`config.mk`:
```
export PLATFORM = asap7
export DESIGN_NAME = instruction_fetch_unit
export DESIGN_NICKNAME = d
export VERILOG_FILES = /design/src/rtl/instruction_fetch_unit.sv
export SDC_FILE = /design/constraint.sdc
export NUM_CORES = 1
export LEC_CHECK = 0
export BUFFER_PORTS_ARGS = -buffer_cell BUFx2_ASAP7_75t_R
export CELL_PAD_IN_SITES_DETAIL_PLACEMENT = 1
export CELL_PAD_IN_SITES_GLOBAL_PLACEMENT = 1
export CORE_ASPECT_RATIO = 0.6
export CORE_MARGIN = 1
export CORE_UTILIZATION = 43
export CORNER = BC
export DETAILED_ROUTE_END_ITERATION = 8
export GPL_TIMING_DRIVEN = 0
export PLACE_DENSITY = 0.95
export SETUP_SLACK_MARGIN = 20.0
export SLEW_MARGIN = 10
export SYNTH_ARGS = -nofsm -noshare
export SYNTH_HDL_FRONTEND = slang
export SYNTH_SLANG_ARGS = --single-unit
```
`constraint.sdc`:
```
# times in ps, capacitances in fF
create_clock -name clk -period 527 [get_ports clk]
set_input_delay 0 -clock clk [delete_from_list [all_inputs] [get_ports clk]]
set_output_delay 0 -clock clk [all_outputs]
set_load 10 [all_outputs]
```
`src/rtl/instruction_fetch_unit.sv`:
```
// Fetch stage of the RISC-V core.
// Holds the program counter and fetches one 32-bit instruction at a time over
// a req/ready handshake. It presents the instruction and its opcode/funct
// fields to the control unit, and picks the next PC from the branch decision.
// A misaligned branch target parks the unit in HALT until reset.
module instruction_fetch_unit #(
    parameter logic [31:0] RESET_PC = 32'h0000_0000
) (
    input  logic        clk,
    input  logic        rst,
    input  logic        BranchEqual,
    input  logic [31:0] BranchOffset,
    input  logic        Stall,
    output logic        imem_req,
    output logic [31:0] imem_addr,
    input  logic [31:0] imem_rdata,
    input  logic        imem_ready,
    output logic [31:0] Instr,
    output logic [6:0]  OPCode,
    output logic [2:0]  funct3,
    output logic [6:0]  funct7,
    output logic [31:0] PC,
    output logic        InstrValid,
    output logic        Halted,
    output logic [31:0] InstrCount
);

    typedef enum logic [1:0] {
        IDLE  = 2'd0,
        FETCH = 2'd1,
        ISSUE = 2'd2,
        HALT  = 2'd3
    } state_t;

    state_t      state_q, state_d;
    logic [31:0] pc_q, pc_d;
    logic [31:0] instr_q, instr_d;
    logic [31:0] cnt_q, cnt_d;
    logic        req_q, req_d;
    logic [31:0] next_pc;

    // Candidate next PC; it only takes effect on the consume edge, so
    // BranchEqual/BranchOffset are don't-cares at any other time.
    always_comb begin
        next_pc = BranchEqual ? (pc_q + BranchOffset) : (pc_q + 32'd4);
    end

    // Next-state logic for the fetch FSM and its datapath registers
    always_comb begin
        state_d = state_q;
        pc_d    = pc_q;
        instr_d = instr_q;
        cnt_d   = cnt_q;
        case (state_q)
            IDLE: begin
                state_d = FETCH;
            end
            FETCH: begin
                // Address and request stay put until memory completes.
                if (imem_ready) begin
                    instr_d = imem_rdata;
                    state_d = ISSUE;
                end
            end
            ISSUE: begin
                // Consume: count it, then either follow the target or halt
                // with PC left pointing at the offending branch.
                if (!Stall) begin
                    cnt_d = cnt_q + 32'd1;
                    if (next_pc[1:0] != 2'b00) begin
                        state_d = HALT;
                    end else begin
                        pc_d    = next_pc;
                        state_d = FETCH;
                    end
                end
            end
            HALT: begin
                state_d = HALT;
            end
            default: begin
                state_d = IDLE;
            end
        endcase
        // Request is registered: it is high exactly while in FETCH.
        req_d = (state_d == FETCH);
    end

    // State and datapath registers with asynchronous reset
    always_ff @(posedge clk or posedge rst) begin
        if (rst) begin
            state_q <= IDLE;
            pc_q    <= RESET_PC;
            instr_q <= 32'd0;
            cnt_q   <= 32'd0;
            req_q   <= 1'b0;
        end else begin
            state_q <= state_d;
            pc_q    <= pc_d;
            instr_q <= instr_d;
            cnt_q   <= cnt_d;
            req_q   <= req_d;
        end
    end

    // Outputs: decode fields are plain slices of the captured word
    always_comb begin
        imem_req   = req_q;
        imem_addr  = pc_q;
        PC         = pc_q;
        Instr      = instr_q;
        OPCode     = instr_q[6:0];
        funct3     = instr_q[14:12];
        funct7     = instr_q[31:25];
        InstrValid = (state_q == ISSUE);
        Halted     = (state_q == HALT);
        InstrCount = cnt_q;
    end

endmodule

```
==> out/results.tsv, run 1 <==
stage	metric	value	unit
sta	finalCritPeriodShare	80.69	%
synthesis	synth.ff_latch_count	99	
route	wirelength	3.240	mm
sta	skew	4.062	ps
job	max-cap-violations	0	
pwr	power-per-cell-area	3626	mW/mm^2
synthesis	synthArstFlopShare	100.0	%
pwr	seqPwrFrac	38.3	%
route	wl_per_cell	2.407	um
floorplanning	fp.dieW	22.39	um
sta	hold_violations	0	
place	place_inst	1215	
clock_network	postCtsSetupRepairBufs	0	
hold_path	hold_class	in2reg	
synthesis	synthTopCellsByArea	DFFASRHQNx1, XNOR2x2, BUFx2	
route	postRouteAntennaNets	0	
synthesis	yosys.cell_count.top_type	INVx1	
floorplanning	rows	45	
synthesis	synth_cell_type_count	44	
finish	design_area	141.0	um^2
synthesis	synth_xor_xnor_area_share	14.97	%
global_route	grt_overflow	0	
route	drc	0	
critical_path	crit_arrival	463	ps
clock_network	cts_sinks	99	
place	gp_congestion	0.5637	
sta	max_slew.worst_pin.slew	70.02	ps
pwr	finalPower	511.2	uW
synthesis	postSynthCellCount	810	
finish	post_layout_nonfiller_instances	1346	
critical_path	crit_fanout	6	
clock_network	cts_resized	0	
finish	nets	1321	
global_route	first_global_vias	9108	
critical_path	worstSetupStartpointType	register	
route	vias_per_cell	7.072	
critical_path	rrSetupSlack	102	ps
route	drt_iter0_markers	247	
pwr	power_frac_clock	33.2	%
critical_path	path_class	reg2reg	
synthesis	synthTopCellsByCount	INVx1, DFFASRHQNx1, XNOR2x2	
sta	setup_tns	0	ps
global_route	track_usage	12.27	%
floorplanning	core-area	247.4	um^2
place	dp_hpwl	2.305	mm
synthesis	synth_fa_ha_area_share	1.781	%
synthesis	synth_comb_area_leader	simple AND/OR/NAND/NOR gates	
route	first_pass_iters	5	
pwr	p_sw	193.9	uW
clock_network	path_clk_slew	23	ps
pwr	swShare	37.93	%
critical_path	critical_path_required	565	ps
pwr	ir_drop	1985	uV
clock_network	cts_buffer_depth	2	
sta	drv_slew	0	
finish	drive_gt1_share	54.30	%
sta	max_clock_freq	2352	MHz
finish	synthToLayoutAreaGrowth	31.48	%
synthesis	synthSimpleGateAreaFrac	21.28	%
sta	grt_setup_unrepaired	false	
finish	antenna_cells	0	
floorplanning	dieArea	318.6	um^2
global_route	grt_first_pass_wirelength	4.912	mm
pwr	combPwrFrac	28.6	%
synthesis	synth_area_leader_cell	DFFASRHQNx1	
run_status	status	complete, no violations	
floorplanning	io_pins	217	
sta	setup_violations	0	
pwr	intPower	317.2	uW
clock_network	clock_latency	51	ps
clock_network	numCtsBuffers	9	
synthesis	yosysSeqAreaShare	35.00	%
place	place_area	130.5	um^2
critical_path	endpoint_kind	register	
route	vias	9519	
floorplanning	dieHeight	14.23	um
clock_network	cts_hold_buf	115	
synthesis	synth_area	107.2	um^2
sta	timing.hold.ws	2.495	ps
synthesis	synth_ff_type	DFFASRHQNx1	
synthesis	yosysWarnings	1	
synthesis	synth_top_area_share	35.00	%
sta	min_period	425.2	ps
synthesis	synth_compound_area_share	17.38	%
clock_network	root_buffer	BUFx4	
floorplanning	initial_utilization	43.35	%
sta	slew_headroom	78.12	%
synthesis	synth.avg_cell_area	0.1324	um^2
clock_network	h-tree-depth	3	
place	port_buffers	215	
pwr	leakagePower	0.09061	uW
clock_network	cts_tree	built	
global_route	grt_max_degree	43	
kinds of logic (layout without fill, tap and decap cells):
| logic type | count (synthesis) | in the layout |
|---|---|---|
| other | 1 | 99 |
| DFF | 99 | 99 |
| adders and majority gates | 14 | 14 |
| and+or+nand+nor | 247 | 247 |
| AOI/OAI and AO/OA | 162 | 162 |
| buffers and inverters | 187 | 535 |
| xor gates and xnor gates | 100 | 100 |
metal layers:
layer  vias to the layer above  share of wire (%)  wire (um)  GRT usage, %
M3                         706                 48       1558         25.11
M2                        5207                 38       1222         28.07
M6                           0                  0          0             0
M5                           0                4.1        132         3.077
M7                           -                  0          0             0
M4                         167                 10        327         3.333
M1                        3439                  -          -             -
critical path: stages (launching register included):
cell	delay [ps]
DFFASRHQNx1	56
OR5x1	47
OR5x1	47
OR5x1	45
OR3x2	31
OR4x2	39
OR5x1	49
OR5x1	44
NOR3x1	15
AO21x1	15
XNOR2x2	21
placed cells by master (no fill, tap or decap), types with 5 or more instances in the layout:
cell and instances:
BUFx2 401, INVx1 115, DFFASRHQNx1 99, TIEHIx1 99, XNOR2x2 88, AND2x2 54, OR3x1 53, OA21x2 44
AO21x1 44, NAND2x1 43, AND3x1 25, OR2x2 15, OAI21x1 15, NOR2x1 13, OA211x2 13, MAJx2 13
XOR2x2 11, OR4x1 11, OR5x1 10, AO22x1 9, BUFx4 9, OR4x2 7, AO32x1 6, AND4x1 6
AO221x1 6, AOI211x1 5, AOI21x1 5
metrics by stage:
stage | setup WS, ps | utilization [%]
6_report | 101.8 | 56.99
5_1_grt | 94.26 | 56.99
4_1_cts | 106.5 | 56.99
3_5_place_dp | 112.9 | 52.75
3_3_place_gp | 115.2 | 52.48
2_1_floorplan | 138.7 | -
flip-flops by register name, indices dropped and copies added, names as in the netlist:
| register | flops |
|---|---|
| Instr | 32 |
| InstrCount | 32 |
| PC | 32 |
| imem_req | 1 |
| state_q | 2 |
worst paths after layout:
check                             startpoint                        end  cells after the start
setup / recovery           PC[6]$_DFFE_PP0P_         PC[31]$_DFFE_PP0P_                     10
hold / removal              BranchOffset[14]         PC[14]$_DFFE_PP0P_                      5
setup reg to reg           PC[6]$_DFFE_PP0P_         PC[31]$_DFFE_PP0P_                     10
hold reg to reg            PC[0]$_DFFE_PP0P_          PC[0]$_DFFE_PP0P_                      1
max in group asynchronous                rst         PC[13]$_DFFE_PP0P_                      7
min in group asynchronous                rst  InstrCount[4]$_DFFE_PP0P_                      7
power by group through the flow:
stage,Clock [uW],Combinational (uW),Sequential [uW]
final,170,146,196
after global routing,179,151,196
after CTS,171,144,196
after detailed placement,0,130,202
after global placement,0,127,203
after floorplan,0,96.6,202
cell type report:
type                            instances  area, um^2
Fill cell                            1895       106.4
Multi-Input combinational cell        523       59.41
Sequential cell                        99       37.53
Timing Repair Buffer                  332       24.70
Inverter                              117       5.161
Buffer                                 70       5.103
Tie cell                               99       4.330
Tap cell                               90       2.624
Clock buffer                           11       1.166
Clock inverter                          5      0.9477
No activity file was read; power rests on OpenSTA's default activity.
==> inputs of run 2 (changes only) <==
- clock period: 527 -> 415 ps (I/O delays scaled with it)
==> run 2 against run 1 <==
Compared with the run above:
- global-route usage rose by 0.11 points
- sequential power rose by 27%
- register-to-register slack got worse by 73 ps
- setup slack got worse by 73 ps
- core utilization rose by 0.44 points
- maximum frequency rose by 10%
- design area rose by 0.78%
- clock power rose by 27%
- sequential share of layout area fell by 0.20 points
- non-clock buffer count rose by 12
- count of clock-buffer cells in the layout did not move
- via count rose by 0.63%
- critical endpoint unchanged
==> out/results.tsv, run 2 (synthesis results as in run 1) <==
stage	metric	value	unit	change
clock_network	path_clk_slew	23	ps	about the same
global_route	track_usage	12.38	%	was 12.27%
floorplanning	core-area	247.4	um^2	unchanged
route	vias_per_cell	7.054		was 7.072
route	wl_m2	1.217	mm	was 1.222 mm
global_route	first_global_vias	9158		was 9108
place	port_buffers	215		unchanged
critical_path	worstSetupStartpointType	register		unchanged
clock_network	h-tree-depth	3		unchanged
sta	setup_violations	0		unchanged
sta	fin_ws	28.30	ps	was 101.8 ps
clock_network	cts_sinks	99		unchanged
place	dp_hpwl	2.305	mm	unchanged
critical_path	crit_fanout	5		was 6
job	max-cap-violations	0		unchanged
route	drt_iter0_markers	232		was 247
route	dr_wl_m3	1.597	mm	was 1.558 mm
finish	synthToLayoutAreaGrowth	32.50	%	was 31.48%
run_status	status	complete, no violations		unchanged
finish	final_common_cell	BUFx2		unchanged
critical_path	rrSetupSlack	28	ps	was 102 ps
pwr	intPower	402.8	uW	was 317.2 uW
pwr	p_sw	247.0	uW	was 193.9 uW
sta	finalCritPeriodShare	93.18	%	was 80.69%
route	wirelength	3.283	mm	was 3.240 mm
pwr	seqPwrFrac	38.2	%	was 38.3%
sta	hold_violations	0		unchanged
pwr	leakagePower	0.09242	uW	was 0.09061 uW
floorplanning	dieArea	318.6	um^2	unchanged
place	place_inst	1215		unchanged
finish	drive_gt1_share	54.97	%	was 54.30%
finish	antenna_cells	0		unchanged
global_route	grt_overflow	0		unchanged
floorplanning	dieHeight	14.23	um	unchanged
sta	grt_setup_unrepaired	false		unchanged
floorplanning	rows	45		unchanged
pwr	power_frac_clock	33.3	%	was 33.2%
hold_path	hold_class	in2reg		unchanged
critical_path	worstRegToRegCells	10		unchanged
clock_network	numCtsBuffers	9		unchanged
sta	drv_slew	0		unchanged
critical_path	reg2reg_to	PC[31]$_DFFE_PP0P_		unchanged
finish	design_area	142.1	um^2	was 141.0 um^2
sta	max_slew.worst_pin.slew	68.44	ps	was 70.02 ps
route	vias	9579		was 9519
place	pre_cts_slack	0.9354	ps	was 112.9 ps
critical_path	crit_arrival	424	ps	was 463 ps
sta	min_period	386.7	ps	was 425.2 ps
route	drc	0		unchanged
place	place_area	130.5	um^2	unchanged
sta	skew	4.320	ps	was 4.062 ps
route	first_pass_iters	4		was 5
finish	final_cell_mix	BUFx2, INVx1, DFFASRHQNx1, TIEHIx1, XNOR2x2		unchanged
clock_network	cts_tree	built		unchanged
hold_path	hp-start	BranchOffset[14]		unchanged
clock_network	clock_latency	51	ps	about the same
global_route	grt_max_degree	43		unchanged
route	wl_per_cell	2.418	um	was 2.407 um
global_route	grt_first_pass_wirelength	4.947	mm	was 4.912 mm
finish	post_layout_nonfiller_instances	1358		was 1346
pwr	ir_drop	2528	uV	was 1985 uV
sta	setup_tns	0	ps	unchanged
sta	max_clock_freq	2586	MHz	was 2352 MHz
critical_path	endpoint_kind	register		unchanged
hold_path	holdPathEnd	PC[14]$_DFFE_PP0P_		unchanged
pwr	swShare	38.01	%	was 37.93%
route	wl_m4	337	um	was 327 um
critical_path	rr_startpoint	PC[2]$_DFFE_PP0P_		was PC[6]$_DFFE_PP0P_
floorplanning	fp.dieW	22.39	um	unchanged
pwr	power-per-cell-area	4575	mW/mm^2	was 3626 mW/mm^2
place	gp_congestion	0.5637		unchanged
finish	nets	1333		was 1321
clock_network	cts_buffer_depth	2		unchanged
pwr	combPwrFrac	28.5	%	was 28.6%
critical_path	critical_path_required	452	ps	was 565 ps
sta	slew_headroom	78.61	%	was 78.12%
clock_network	root_buffer	BUFx4		unchanged
floorplanning	io_pins	217		unchanged
critical_path	path_class	reg2reg		unchanged
route	postRouteAntennaNets	0		unchanged
floorplanning	initial_utilization	43.35	%	unchanged
hold_path	holdPathStages	5		unchanged
[run 2: changes by cell type in the layout (fill, tap and decap cells not counted), sizes merged]
cell	previous run	this run
BUF	413	425
[run 2: area by class of cell]
| cell class | count | area (um^2) |
|---|---|---|
| Sequential cell | 99 | 37.53 |
| Tie cell | 99 | 4.330 |
| Inverter | 117 | 5.161 |
| Buffer | 70 | 5.103 |
| Timing Repair Buffer | 344 | 25.75 |
| Multi-Input combinational cell | 523 | 59.46 |
| Fill cell | 1902 | 105.3 |
| Tap cell | 90 | 2.624 |
| Clock buffer | 11 | 1.166 |
| Clock inverter | 5 | 0.9477 |
[run 2: metal layers]
layer,track usage (%),share of wire [%],vias up
M1,-,-,3463
M2,28.04,37,5269
M3,25.66,49,682
M4,3.357,10,165
M5,3.011,4.0,0
M6,0,0,0
M7,0,0,-
[run 2: timing repair]
action                     4_1_cts  5_1_grt
setup buffers                    9        3
gates resized for setup          0        3
hold buffers                   115        0
setup endpoints to repair        5        6
pin swaps                        1        4
hold endpoints to repair       148        0
[run 2: worst max-delay path, stage by stage (launching register included)]
cell and delay, ps:
DFFASRHQNx1 46, OR5x1 43, OR5x1 42, OR5x1 41
OR3x2 31, OR4x2 39, OR5x1 35, OR5x1 42
NOR3x1 16, AO21x1 15, XNOR2x2 21
[run 2: power groups by stage]
stage | Clock (uW) | Combinational [uW] | Sequential, uW
after floorplan | 0 | 123 | 256
after global placement | 0 | 161 | 258
after detailed placement | 0 | 165 | 256
after CTS | 217 | 183 | 248
after global routing | 227 | 192 | 249
final | 216 | 185 | 248
[run 2: worst max path at each step]
stage / slack [ps] / to / startpoint / cells past startpoint
6_report: 28 / PC[31]$_DFFE_PP0P_ / PC[2]$_DFFE_PP0P_ / 10
5_1_grt: 20 / InstrCount[31]$_DFFE_PP0P_ / state_q[0]$_DFF_PP0_ / 11
4_1_cts: 21 / PC[29]$_DFFE_PP0P_ / PC[6]$_DFFE_PP0P_ / 11
3_5_place_dp: 0.9 / PC[31]$_DFFE_PP0P_ / PC[6]$_DFFE_PP0P_ / 10
3_3_place_gp: 3 / PC[31]$_DFFE_PP0P_ / PC[6]$_DFFE_PP0P_ / 10
2_1_floorplan: 27 / PC[31]$_DFFE_PP0P_ / PC[6]$_DFFE_PP0P_ / 10
[run 2: per-stage QoR]
stage	util, %	total power, uW	hold slack, ps
finish	57.44	649.9	2.842
global route	57.44	668.1	0.4988
CTS	57.31	647.9	0.3095
detailed placement	52.75	421.3	11.71
global placement	52.48	418.3	12.12
floorplan	-	379.1	-4.719
